===== config.mk =====
export PLATFORM = asap7
export DESIGN_NAME = switch_debouncer
export DESIGN_NICKNAME = d
export VERILOG_FILES = /design/src/rtl/switch_debouncer.sv
export SDC_FILE = /design/constraint.sdc
export NUM_CORES = 1
export LEC_CHECK = 0
export ABC_AREA = 1
export BUFFER_PORTS_ARGS = -buffer_cell BUFx2_ASAP7_75t_R
export CELL_PAD_IN_SITES_DETAIL_PLACEMENT = 1
export CELL_PAD_IN_SITES_GLOBAL_PLACEMENT = 1
export CORE_ASPECT_RATIO = 1.25
export CORE_UTILIZATION = 50
export CORNER = TC
export DETAILED_ROUTE_END_ITERATION = 6
export GPL_TIMING_DRIVEN = 0
export PLACE_DENSITY_LB_ADDON = 0.2
export SYNTH_ARGS = -nofsm -noshare
export SYNTH_HDL_FRONTEND = slang
export SYNTH_SLANG_ARGS = --single-unit

===== constraint.sdc =====
# times in ps, capacitances in fF
create_clock -name clk -period 380 [get_ports clk]
set_clock_uncertainty 5 [all_clocks]
set_input_delay 57 -clock clk [delete_from_list [all_inputs] [get_ports clk]]
set_output_delay 57 -clock clk [all_outputs]
set_load 1 [all_outputs]

===== src/rtl/switch_debouncer.sv =====
// ---------------------------------------------------------------------------
// switch_debouncer
//
// Conditions raw board switch levels for the GPIO port block: each bit is
// brought into the clk domain through a two-flop synchroniser, then filtered
// by a per-bit stability counter that advances once per prescaler tick. A new
// level is accepted only after it has been seen on STABLE_TICKS consecutive
// ticks. Accepted changes produce one-cycle rise/fall pulses and a combined
// any_change strobe, all aligned with the cycle in which sw_db changes.
//
// Parameters:
//   WIDTH        number of switch bits
//   TICK_DIV     clk cycles per sample tick (>= 2)
//   STABLE_TICKS consecutive ticks a new level must persist (>= 1)
//
// Ports:
//   clk        system clock, rising edge
//   rst        asynchronous active-low reset
//   en         1 = debouncing active, 0 = prescaler/counters/outputs hold
//   sw_raw     raw switch levels, asynchronous to clk
//   sw_db      debounced registered levels
//   rise       one-cycle pulse per bit on an accepted 0->1 change
//   fall       one-cycle pulse per bit on an accepted 1->0 change
//   any_change one-cycle pulse when any bit of rise or fall is set
// ---------------------------------------------------------------------------
module switch_debouncer #(
    parameter int WIDTH        = 8,
    parameter int TICK_DIV     = 50000,
    parameter int STABLE_TICKS = 10
) (
    input  logic             clk,
    input  logic             rst,
    input  logic             en,
    input  logic [WIDTH-1:0] sw_raw,
    output logic [WIDTH-1:0] sw_db,
    output logic [WIDTH-1:0] rise,
    output logic [WIDTH-1:0] fall,
    output logic             any_change
);

    localparam int PW = $clog2(TICK_DIV);
    localparam int CW = $clog2(STABLE_TICKS + 1);

    localparam logic [PW-1:0] PRESC_LAST = PW'(TICK_DIV - 1);
    localparam logic [CW-1:0] CNT_LAST   = CW'(STABLE_TICKS - 1);

    logic [WIDTH-1:0] sync1;
    logic [WIDTH-1:0] sync2;
    logic [PW-1:0]    presc;
    logic             tick;

    logic [CW-1:0]    cnt      [WIDTH];
    logic [CW-1:0]    cnt_next [WIDTH];
    logic [WIDTH-1:0] db_next;
    logic [WIDTH-1:0] rise_next;
    logic [WIDTH-1:0] fall_next;

    // Gating the tick with en keeps the counters frozen while disabled even
    // if the prescaler happens to be parked on its last value.
    assign tick = en && (presc == PRESC_LAST);

    // Per-bit stability counter. Any tick that sees the synchronised input
    // back at the accepted level restarts the count, so a bounce discards
    // the partial run. The pulse direction follows the newly accepted level,
    // which guarantees rise and fall are never set together for one bit.
    always_comb begin
        db_next   = sw_db;
        rise_next = '0;
        fall_next = '0;
        for (int i = 0; i < WIDTH; i++) begin
            cnt_next[i] = cnt[i];
            if (tick) begin
                if (sync2[i] == sw_db[i]) begin
                    cnt_next[i] = '0;
                end else if (cnt[i] == CNT_LAST) begin
                    db_next[i]   = sync2[i];
                    cnt_next[i]  = '0;
                    rise_next[i] = sync2[i];
                    fall_next[i] = ~sync2[i];
                end else begin
                    cnt_next[i] = cnt[i] + CW'(1);
                end
            end
        end
    end

    // The synchroniser runs regardless of en so that the debouncer sees a
    // current level the moment it is re-enabled. Pulses are registered from
    // the same next-state values that update sw_db, keeping them aligned.
    always_ff @(posedge clk or negedge rst) begin
        if (!rst) begin
            sync1      <= '0;
            sync2      <= '0;
            presc      <= '0;
            sw_db      <= '0;
            rise       <= '0;
            fall       <= '0;
            any_change <= 1'b0;
            for (int i = 0; i < WIDTH; i++) begin
                cnt[i] <= '0;
            end
        end else begin
            sync1 <= sw_raw;
            sync2 <= sync1;
            if (en) begin
                presc <= (presc == PRESC_LAST) ? '0 : presc + PW'(1);
            end
            sw_db      <= db_next;
            rise       <= rise_next;
            fall       <= fall_next;
            any_change <= |(rise_next | fall_next);
            for (int i = 0; i < WIDTH; i++) begin
                cnt[i] <= cnt_next[i];
            end
        end
    end

endmodule


===== asap7_excerpts/config.mk =====
# From asap7/config.mk (excerpt)
# A value set with ?= is a default, which the design's own settings replace.
export DONT_USE_CELLS          = *x1p*_ASAP7* *xp*_ASAP7*
export DONT_USE_CELLS          += SDF* ICG*
export PLACE_DENSITY ?= 0.60
export MIN_ROUTING_LAYER       ?= M2
export MIN_CLK_ROUTING_LAYER   ?= M4
export MAX_ROUTING_LAYER       ?= M7

===== asap7_excerpts/tech.lef =====
# From asap7/lef/asap7_tech_1x_201209.lef (excerpt)
LAYER M1
  TYPE ROUTING ;
  DIRECTION VERTICAL ;
  PITCH 0.036 ;
  WIDTH 0.018 ;
END M1
LAYER M2
  TYPE ROUTING ;
  DIRECTION HORIZONTAL ;
  WIDTH 0.018 ;
  PITCH 0.045 0.036 ;
END M2
LAYER M3
  TYPE ROUTING ;
  DIRECTION VERTICAL ;
  PITCH 0.036 ;
  WIDTH 0.018 ;
END M3
LAYER M4
  TYPE ROUTING ;
  DIRECTION HORIZONTAL ;
  PITCH 0.048 ;
  WIDTH 0.024 ;
END M4
LAYER M5
  TYPE ROUTING ;
  DIRECTION VERTICAL ;
  PITCH 0.048 ;
  WIDTH 0.024 ;
END M5
LAYER M6
  TYPE ROUTING ;
  DIRECTION HORIZONTAL ;
  PITCH 0.064 ;
  WIDTH 0.032 ;
END M6
LAYER M7
  TYPE ROUTING ;
  DIRECTION VERTICAL ;
  PITCH 0.064 ;
  WIDTH 0.032 ;
  TYPE ROUTING ;
  DIRECTION VERTICAL ;
END M7
# From asap7/lef/asap7sc7p5t_28_R_1x_220121a.lef (excerpt)
SITE asap7sc7p5t
  CLASS CORE ;
  SIZE 0.054 BY 0.270 ;
END asap7sc7p5t

===== asap7_excerpts/setRC.tcl =====
# From asap7/setRC.tcl (excerpt)
# Resistance in kohm and capacitance in fF, per um of wire. Final timing uses extracted values instead.
set_layer_rc -layer M2 -resistance 4.62311E-02 -capacitance 1.84542E-01
set_layer_rc -layer M3 -resistance 3.63251E-02 -capacitance 1.53955E-01
set_layer_rc -layer M4 -resistance 2.03083E-02 -capacitance 1.89434E-01
set_layer_rc -layer M5 -resistance 1.93005E-02 -capacitance 1.71593E-01
set_layer_rc -layer M6 -resistance 1.18619E-02 -capacitance 1.76146E-01
set_layer_rc -layer M7 -resistance 1.25311E-02 -capacitance 1.47030E-01
set_wire_rc -signal -resistance 3.23151E-02 -capacitance 1.73323E-01
set_wire_rc -clock -resistance 5.13971E-02 -capacitance 1.44549E-01

===== asap7_excerpts/cells.lib =====
/* An excerpt, not the whole library; the values are those that the flow read. It holds, for a
   selection of cell families, the type with the most instances after synthesis. It also covers part
   of the worst setup path after layout. Delay tables are given for some arcs of that path, cut to
   the rows and columns near its slews and loads. Units and nominal conditions, the same in each
   file, are given once. Everything else is left out. */
/* asap7/lib/NLDM/asap7sc7p5t_AO_RVT_TT_nldm_211120.lib.gz */
library (asap7sc7p5t_AO_RVT_TT_nldm_211120) {
  delay_model : table_lookup;
  capacitive_load_unit (1,ff);
  leakage_power_unit : "1pW";
  time_unit : "1ps";
  voltage_unit : "1V";
  nom_temperature : 25;
  nom_voltage : 0.7;
  operating_conditions (PVT_0P7V_25C) {
    process : 1;
    temperature : 25;
    voltage : 0.7;
  }
  cell (AO21x1_ASAP7_75t_R) {
    area : 0.08748;
    leakage_power () {
      value : 121.333;
    }
    pin (Y) {
      direction : output;
      function : "(A1 * A2) + (B)";
    }
    pin (A1) {
      direction : input;
      capacitance : 0.556025;
    }
    pin (A2) {
      direction : input;
      capacitance : 0.57002;
    }
    pin (B) {
      direction : input;
      capacitance : 0.570737;
    }
  }
}
/* asap7/lib/NLDM/asap7sc7p5t_INVBUF_RVT_TT_nldm_220122.lib.gz */
library (asap7sc7p5t_INVBUF_RVT_TT_nldm_211120) {
  lu_table_template (delay_template_7x7_x1) {
    variable_1 : input_net_transition;
    variable_2 : total_output_net_capacitance;
  }
  cell (BUFx12f_ASAP7_75t_R) {
    area : 0.26244;
    pin (Y) {
      direction : output;
      function : "A";
      timing () {
        related_pin : "A";
        timing_sense : positive_unate;
        timing_type : combinational;
        cell_rise (delay_template_7x7_x1) {
          index_1 ("40, 80");
          index_2 ("5.76, 11.52, 23.04");
          values ( \
            "25.062, 27.7024, 32.2982", \
            "31.7529, 34.5034, 39.1339" \
          );
        }
      }
    }
    pin (A) {
      direction : input;
      capacitance : 2.34288;
    }
  }
  cell (INVx1_ASAP7_75t_R) {
    area : 0.04374;
    leakage_power () {
      value : 51.1588;
    }
    pin (Y) {
      direction : output;
      function : "!A";
    }
    pin (A) {
      direction : input;
      capacitance : 0.619928;
    }
  }
}
/* asap7/lib/NLDM/asap7sc7p5t_SEQ_RVT_TT_nldm_220123.lib */
library (asap7sc7p5t_SEQ_RVT_TT_nldm_220123) {
  lu_table_template (delay_template_7x7) {
    variable_1 : input_net_transition;
    variable_2 : total_output_net_capacitance;
  }
  cell (DFFASRHQNx1_ASAP7_75t_R) {
    area : 0.37908;
    leakage_power () {
      value : 288.555;
    }
    pin (QN) {
      direction : output;
      function : "IQN";
      timing () {
        related_pin : "CLK";
        timing_sense : non_unate;
        timing_type : rising_edge;
        cell_fall (delay_template_7x7) {
          index_1 ("10, 20, 40");
          index_2 ("2.88, 5.76");
          values ( \
            "68.9454, 82.3745", \
            "72.3062, 85.7377", \
            "77.9739, 91.4094" \
          );
        }
      }
    }
    pin (CLK) {
      direction : input;
      capacitance : 0.462899;
    }
    pin (D) {
      direction : input;
      capacitance : 0.561679;
    }
    pin (RESETN) {
      direction : input;
      capacitance : 0.73979;
    }
    pin (SETN) {
      direction : input;
      capacitance : 1.07945;
    }
    ff (IQN,IQNN) {
      clear : "!SETN";
      clocked_on : "CLK";
      next_state : "!D";
      preset : "!RESETN";
    }
  }
}
/* asap7/lib/NLDM/asap7sc7p5t_SIMPLE_RVT_TT_nldm_211120.lib.gz */
library (asap7sc7p5t_SIMPLE_RVT_TT_nldm_211120) {
  lu_table_template (delay_template_7x7_x1) {
    variable_1 : input_net_transition;
    variable_2 : total_output_net_capacitance;
  }
  cell (AND3x2_ASAP7_75t_R) {
    area : 0.10206;
    pin (Y) {
      direction : output;
      function : "(A * B * C)";
      timing () {
        related_pin : "A";
        timing_sense : positive_unate;
        timing_type : combinational;
        cell_rise (delay_template_7x7_x1) {
          index_1 ("20, 40");
          index_2 ("1.44, 2.88");
          values ( \
            "31.0709, 35.2807", \
            "36.7671, 40.9843" \
          );
        }
      }
    }
    pin (A) {
      direction : input;
      capacitance : 0.590458;
    }
    pin (B) {
      direction : input;
      capacitance : 0.550805;
    }
    pin (C) {
      direction : input;
      capacitance : 0.584114;
    }
  }
  cell (NAND2x1_ASAP7_75t_R) {
    area : 0.08748;
    leakage_power () {
      value : 91.2355;
    }
    pin (Y) {
      direction : output;
      function : "(!A) + (!B)";
    }
    pin (A) {
      direction : input;
      capacitance : 0.990183;
    }
    pin (B) {
      direction : input;
      capacitance : 0.990331;
    }
  }
  cell (NAND2x2_ASAP7_75t_R) {
    area : 0.1458;
    pin (Y) {
      direction : output;
      function : "(!A) + (!B)";
      timing () {
        related_pin : "A";
        timing_sense : negative_unate;
        timing_type : combinational;
        cell_rise (delay_template_7x7_x1) {
          index_1 ("20, 40, 80");
          index_2 ("1.44, 2.88, 5.76");
          values ( \
            "15.6461, 18.69, 24.5359", \
            "21.1904, 25.2834, 32.0861", \
            "28.903, 34.6813, 43.8463" \
          );
        }
      }
      timing () {
        related_pin : "B";
        timing_sense : negative_unate;
        timing_type : combinational;
        cell_rise (delay_template_7x7_x1) {
          index_1 ("10, 20, 40, 80");
          index_2 ("1.44, 2.88, 5.76, 11.52");
          values ( \
            "10.295, 13.3457, 19.2224, 30.8196", \
            "13.4508, 16.9193, 22.8014, 34.3481", \
            "17.9853, 22.6464, 30.0821, 42.0118", \
            "24.4276, 30.8978, 40.9095, 56.0028" \
          );
        }
      }
    }
    pin (A) {
      direction : input;
      capacitance : 1.92205;
    }
    pin (B) {
      direction : input;
      capacitance : 2.03952;
    }
  }
  cell (NOR2x1_ASAP7_75t_R) {
    area : 0.08748;
    pin (Y) {
      direction : output;
      function : "(!A * !B)";
      timing () {
        related_pin : "A";
        timing_sense : negative_unate;
        timing_type : combinational;
        cell_fall (delay_template_7x7_x1) {
          index_1 ("20, 40, 80");
          index_2 ("1.44, 2.88");
          values ( \
            "16.4268, 21.2972", \
            "21.9899, 28.065", \
            "29.4085, 37.7984" \
          );
        }
      }
    }
    pin (A) {
      direction : input;
      capacitance : 1.00136;
    }
    pin (B) {
      direction : input;
      capacitance : 1.01718;
    }
  }
  cell (NOR2x2_ASAP7_75t_R) {
    area : 0.1458;
    pin (Y) {
      direction : output;
      function : "(!A * !B)";
      timing () {
        related_pin : "A";
        timing_sense : negative_unate;
        timing_type : combinational;
        cell_fall (delay_template_7x7_x1) {
          index_1 ("20, 40");
          index_2 ("1.44, 2.88, 5.76, 11.52");
          values ( \
            "13.5865, 16.426, 21.2654, 30.7164", \
            "18.053, 21.9103, 27.9938, 37.7915" \
          );
        }
      }
    }
    pin (A) {
      direction : input;
      capacitance : 1.93079;
    }
    pin (B) {
      direction : input;
      capacitance : 2.05083;
    }
  }
}

Word-level counts from Yosys, hierarchy flattened
Index checks and enable logic that the tools add are counted.
{"block": "word_totals", "ff_bits": 89, "latchBits": 0, "ramBits": 0, "mem_bits_ro": 0, "in_bits": 11, "word_cells": 140, "n_memories": 0}
{"block": "classes", "n_addsub": 9, "multipliers": 0, "n_div": 0, "magnitude_cmp": 0, "eq_ne": 17, "shifts": 0, "mux": 65, "bitwise_logic": 17, "n_reduce_logical": 10}
{"op": "2-to-1 mux 4 bit", "n": 16}
{"op": "2-to-1 mux 1 bit", "n": 48}
{"op": "adder 4 x 1 -> 4 bit, second input constant", "n": 8}
{"op": "equality test 4 bit, second input constant", "n": 8}
{"op": "AND reduction 3 bit", "n": 8}
{"op": "adder 16 x 1 -> 16 bit, second input constant", "n": 1}
{"op": "equality test 16 bit, second input constant", "n": 1}
{"op": "2-to-1 mux 16 bit", "n": 1}
{"op": "inverter 1 bit", "n": 16}
{"op": "equality test 1 bit", "n": 8}
{"op": "OR 8 bit", "n": 1}
{"op": "OR reduction 8 bit", "n": 1}
{"op": "logical AND 1 bit", "n": 1}

Depth between registers and ports, before layout
{"block": "depth", "ltp_word": 6, "depth_mapped": 11, "depth_no_buf": 10}

Least setup slack after synthesis
Ideal clock, no wire load.
{"block": "synth_path", "kind": "reg-to-reg", "start": "reg presc[10]", "end": "reg cnt[9] (netlist bit)", "setup_time_ps": 26.9, "t_arrival_ps": 262.6, "slack_ps": 85.5, "path_stages_with_launch": 8, "n_path_buf": 0, "synth_period_minus_slack_ps": 294.5, "cell_sequence": "DFFASRHQNx1 NAND2x1 NOR2x1 NAND2x2 NOR3x2 NAND2x1 XNOR2x2 AOI211x1"}
{"block": "synth_via", "elab_chain_cells": 2}
{"element": "from (decl)", "line_no": "49", "source": "logic [PW-1:0] presc;"}
{"element": "from (signal assigned)", "line_no": "106", "source": "presc <= (presc == PRESC_LAST) ? '0 : presc + PW'(1);"}
{"element": "equality test 16 bit", "line_no": "60", "source": "assign tick = en && (presc == PRESC_LAST);"}
{"element": "logical AND 1 bit", "line_no": "60"}
{"element": "to (signal, indexed assignment)", "line_no": "113", "source": "cnt[i] <= cnt_next[i];"}
{"element": "to (decl)", "line_no": "52", "source": "logic [CW-1:0] cnt [WIDTH];"}
No other way between the ends.
A chain may end at the register's enable or synchronous reset.

Worst setup path after layout
{"block": "layout_path", "start": "reg presc[10]", "end": "reg cnt[29] (netlist bit)"}
Same word-level chain as after synthesis.

The excerpt's cells in the synthesized netlist
{"lib_cell": "DFFASRHQNx1", "n": 89, "area_um2": 33.738}
{"lib_cell": "INVx1", "n": 77, "area_um2": 3.368}
{"lib_cell": "NAND2x1", "n": 32, "area_um2": 2.799}
{"lib_cell": "AO21x1", "n": 31, "area_um2": 2.712}
{"lib_cell": "NOR2x1", "n": 26, "area_um2": 2.274}
{"lib_cell": "NAND2x2", "n": 6, "area_um2": 0.875}
{"lib_cell": "NOR2x2", "n": 4, "area_um2": 0.583}
{"lib_cell": "BUFx12f", "n": 2, "area_um2": 0.525}
{"lib_cell": "AND3x2", "n": 2, "area_um2": 0.204}
{"lib_cell": "types not in the excerpt (26)", "n": 173, "area_um2": 19.391}
{"lib_cell": "total", "n": 442, "area_um2": 66.470}

Worst setup path after layout, arc by arc
Loads are pin plus wire capacitance. Wire resistance can move a delay away from a plain table lookup.
{"block": "layout_launch", "kind": "reg-to-reg", "launch_clk_at_ps": 64.1}
{"lib_cell": "DFFASRHQNx1", "arc": "CLK to QN", "edge_in_out": "rise to fall", "wire_delay_in_ps": 0.0, "input_transition_ps": 26.9, "fanout": 6, "load_fF": 5.72, "arc_delay_ps": 87.0}
{"lib_cell": "NAND2x1", "arc": "A to Y", "edge_in_out": "fall to rise", "wire_delay_in_ps": 1.0, "input_transition_ps": 57.8, "fanout": 1, "load_fF": 1.09, "arc_delay_ps": 27.2}
{"lib_cell": "NOR2x1", "arc": "A to Y", "edge_in_out": "rise to fall", "wire_delay_in_ps": 0.1, "input_transition_ps": 27.2, "fanout": 1, "load_fF": 1.90, "arc_delay_ps": 20.1}
{"lib_cell": "NAND2x2", "arc": "A to Y", "edge_in_out": "fall to rise", "wire_delay_in_ps": 0.1, "input_transition_ps": 21.7, "fanout": 2, "load_fF": 4.68, "arc_delay_ps": 22.7}
{"lib_cell": "NOR2x2", "arc": "A to Y", "edge_in_out": "rise to fall", "wire_delay_in_ps": 0.5, "input_transition_ps": 29.3, "fanout": 2, "load_fF": 4.82, "arc_delay_ps": 22.5}
{"lib_cell": "NAND2x2", "arc": "B to Y", "edge_in_out": "fall to rise", "wire_delay_in_ps": 0.4, "input_transition_ps": 25.9, "fanout": 8, "load_fF": 9.89, "arc_delay_ps": 31.8}
{"lib_cell": "BUFx12f", "arc": "A to Y", "edge_in_out": "rise to rise", "wire_delay_in_ps": 2.8, "input_transition_ps": 55.1, "fanout": 10, "load_fF": 11.51, "arc_delay_ps": 29.8}
{"lib_cell": "NOR2x2", "arc": "B to Y", "edge_in_out": "rise to fall", "wire_delay_in_ps": 1.7, "input_transition_ps": 16.4, "fanout": 1, "load_fF": 2.12, "arc_delay_ps": 12.1}
{"lib_cell": "NAND2x2", "arc": "B to Y", "edge_in_out": "fall to rise", "wire_delay_in_ps": 0.2, "input_transition_ps": 21.6, "fanout": 3, "load_fF": 2.48, "arc_delay_ps": 16.3}
{"lib_cell": "AND3x2", "arc": "A to Y", "edge_in_out": "rise to rise", "wire_delay_in_ps": 0.2, "input_transition_ps": 20.6, "fanout": 1, "load_fF": 0.73, "arc_delay_ps": 29.2}
{"block": "layout_path_end", "t_arrival_ps": 369.7, "t_required_ps": 422.2, "slack_ps": 52.5}

==> summary.txt <==
Synth
  – Ys Warns: 1
  – Instance count of the mapped netlist: 442
  – Largest area contributor in the netlist: DFFASRHQNx1
  – Synth top area cells: DFFASRHQNx1 (51%), INVx1 (5.1%), NAND2x1 (4.2%), AO21x1 (4.1%), NOR2x1 (3.4%)
  – Yosys top cell area share: 50.76%
  – Yosys reg bits: 89
  – Synth unique cells: 35
  – Register area share after synthesis: 50.76%
  – Mapped cell area: 66.47 µm²
  – Mean instance size in the synthesized netlist: 0.1504 µm²

Global routing
  – Vias in the first global route: 4319
  – Pin count of the biggest net entering global routing: 40
  – GRT Overall Usage: 8.509%
  – First-pass GRT wire length: 2031 µm
  – GRT Residual Overflow: 0

CTS
  – Sink Count: 89
  – CTS tree: built
  – Number of CTS-inserted buffers: 9
  – Clock tree buffer depth: 2
  – Clk root buf: BUFx4
  – H-tree depth: 3
  – Clock Pin Slew Worst Setup and Hold Paths: 27 ps
  – Clock latency on the worst-skew pair: 65 ps
  – # resized after CTS: 0
  – Post-CTS Setup Bufs: 0
  – Cts hold-fix bufs: 13

Detailed routing
  – DRT Wirelength: 1218 µm
  – Initial DRT Pass Iterations: 3
  – DR vias: 4233
  – Vias/cell: 6.091
  – DRT iter0 DRCs: 104
  – Antenna Nets Post-Route: 0
  – Drt drc: 0
  – Wire per inst: 1.753 µm

Critical path
  – FF-to-FF setup slack: 52 ps
  – Cell count of the worst reg-to-reg path: 9
  – Critical path cell sequence: NAND2x1, NOR2x1, NAND2x2, NOR2x2, NAND2x2, BUFx12f, NOR2x2, NAND2x2, AND3x2
  – Buffer and inverter count on the worst path: 1
  – Launching point of the worst reg2reg path: presc[10]$_DFFE_PN0P_
  – Crit-path leading delay family: simple AND/OR/NAND/NOR gates
  – Crit end category: flip-flop
  – WP data arrival: 370 ps
  – Kind of critical path: reg -> reg
  – Slowest cell on the critical path: DFFASRHQNx1
  – Required @ worst endpoint: 422 ps
  – Critical path's largest stage delay: 87 ps
  – CP Max Fanout: 10
  – Critical path depth in cells: 9
  – Worst setup SP type: flip-flop
  – Worst r2r dst: cnt[29]$_DFFE_PN0P_
  – CP dominant cell by count: NAND2x2

Timing
  – Setup violators final: 0
  – Worst Max-Slew Pin Slew: 94.98 ps
  – Unrepaired setup endpoints after global routing: no
  – Setup tns final: 0 ps
  – Timing-limited maximum frequency: 3053 MHz
  – Final period utilization: 86.19%
  – Max Slew Vio Count: 0
  – Min Tclk post-route: 327.5 ps
  – Final hold vios: 0
  – Worst rel slew slack: 70.32%

Power
  – Internal power: 0.3384 mW
  – Pwr dens: 6308 mW/mm²
  – Clk network pwr share: 34.6%
  – Total power: 0.5009 mW
  – P_leak: 59.65 nW
  – Peak supply drop: 2.488 mV
  – Combinational share of power: 17.4%
  – Sw Ratio: 32.43%
  – Reg power frac: 48.0%
  – Switching Power: 0.1624 mW

Floorplan
  – Die area: 183.3 µm²
  – Row cnt: 47
  – Starting Density: 51.05%
  – Die width: 12.31 µm
  – Number of I/O pins: 36
  – Core area: 130.2 µm²
  – Die height: 14.89 µm

Min path
  – HP Class: in -> async

Layout
  – Final #Nets: 607
  – Layout cell share with drive strength beyond 1: 24.96%
  – Most frequent cells in the layout: DFFASRHQNx1 (89), TIEHIx1 (89), INVx1 (77)
  – P&R area growth vs syn: 19.46%
  – FILL cells: 950
  – Ant diodes: 0

Placement
  – I/O Buffers: 34
  – Detailed placement HPWL: 896 µm
  – Final GP Congestion: 0.5368

Run
  – Max-Cap Viols: 0

Status
  – Status: finished clean
## per-stage QoR
stage,hold WS (ps),std cells,area [µm²],utilization [%],setup WS (ps)
6_report,13.81,695,79.40,60.99,52.48
5_1_grt,11.29,695,79.40,60.99,38.32
4_1_cts,0.05120,689,78.97,60.65,52.11
3_5_place_dp,42.62,660,76.20,58.52,55.79
3_3_place_gp,41.83,658,75.54,58.02,59.06
2_1_floorplan,30.84,530,70.32,-,85.53
## layout make-up
type	instances	area, µm²	share of cell area [%]
flip-flops and latches	89	33.74	42.49
multi-input cells	254	27.41	34.52
repair buffers	55	4.520	5.692
inverters	89	4.082	5.141
tie cells	89	3.893	4.903
well taps	94	2.741	3.452
clock buffers	13	1.575	1.983
plain buffers	9	1.196	1.506
clock inverters	3	0.2479	0.3122
## metal layers
layer	share of wire (%)	routed length (µm)	up-vias	GRT usage (%)
M1	-	-	1629	-
M2	35	421	2421	16.95
M3	58	710	146	19.84
M4	4.8	58	37	1.870
M5	2.2	27	0	2.277
M6	0	0	0	0
M7	0	0	-	0
## logic make-up (layout without fill, tap and decap cells)
logic type | after synthesis | in the layout | synth area share, %
AO/OA/AOI/OAI | 69 | 69 | 10.75
XOR/XNOR | 20 | 20 | 4.826
buffers and inverters | 98 | 169 | 7.940
flip-flops | 89 | 89 | 50.76
other | 1 | 89 | 0.06580
AND/OR/NAND/NOR | 165 | 165 | 25.66
## power by group through the flow
stage / sequential (mW) / clock (mW) / combinational, mW
floorplan: 0.245 / 0 / 0.0689
global placement: 0.247 / 0 / 0.0799
detailed placement: 0.247 / 0 / 0.0836
CTS: 0.241 / 0.176 / 0.0864
global route: 0.242 / 0.183 / 0.0922
finish: 0.240 / 0.173 / 0.0873
## synth_stat cells, drive strengths merged
cell / n
DFFASRHQN: 89
INV: 89
NAND2: 38
AO21: 31
NOR2: 30
AND3: 27
OAI21: 18
OR3: 18
AND4: 16
AND2: 12
NAND3: 12
OA21: 10
XNOR2: 10
XOR2: 10
BUF: 9
OR4: 8
AOI21: 6
NOR3: 4
AOI211: 2
OA211: 1
OAI22: 1
TIEHI: 1
## worst reg2reg max path, stage delays in order, from the launching register on
cell and delay (ps):
DFFASRHQNx1 87, NAND2x1 28, NOR2x1 20, NAND2x2 23, NOR2x2 23, NAND2x2 32
BUFx12f 33, NOR2x2 14, NAND2x2 16, AND3x2 29
## how the worst max path moves through the flow
stage / from / end / slack [ps]
2_1_floorplan: presc[10]$_DFFE_PN0P_ / cnt[9]$_DFFE_PN0P_ / 86
3_3_place_gp: presc[10]$_DFFE_PN0P_ / cnt[9]$_DFFE_PN0P_ / 59
3_5_place_dp: presc[10]$_DFFE_PN0P_ / cnt[21]$_DFFE_PN0P_ / 56
4_1_cts: presc[10]$_DFFE_PN0P_ / cnt[29]$_DFFE_PN0P_ / 52
5_1_grt: presc[10]$_DFFE_PN0P_ / cnt[29]$_DFFE_PN0P_ / 38
6_report: presc[10]$_DFFE_PN0P_ / cnt[29]$_DFFE_PN0P_ / 52
## sequential cells by signal, indices dropped and copies added, names as in the netlist
name / cells
fall: 8
rise: 8
cnt: 32
any_change: 1
sync1: 8
presc: 16
sync2: 8
sw_db: 8
Note: power is estimated with default switching activity, not from simulation.
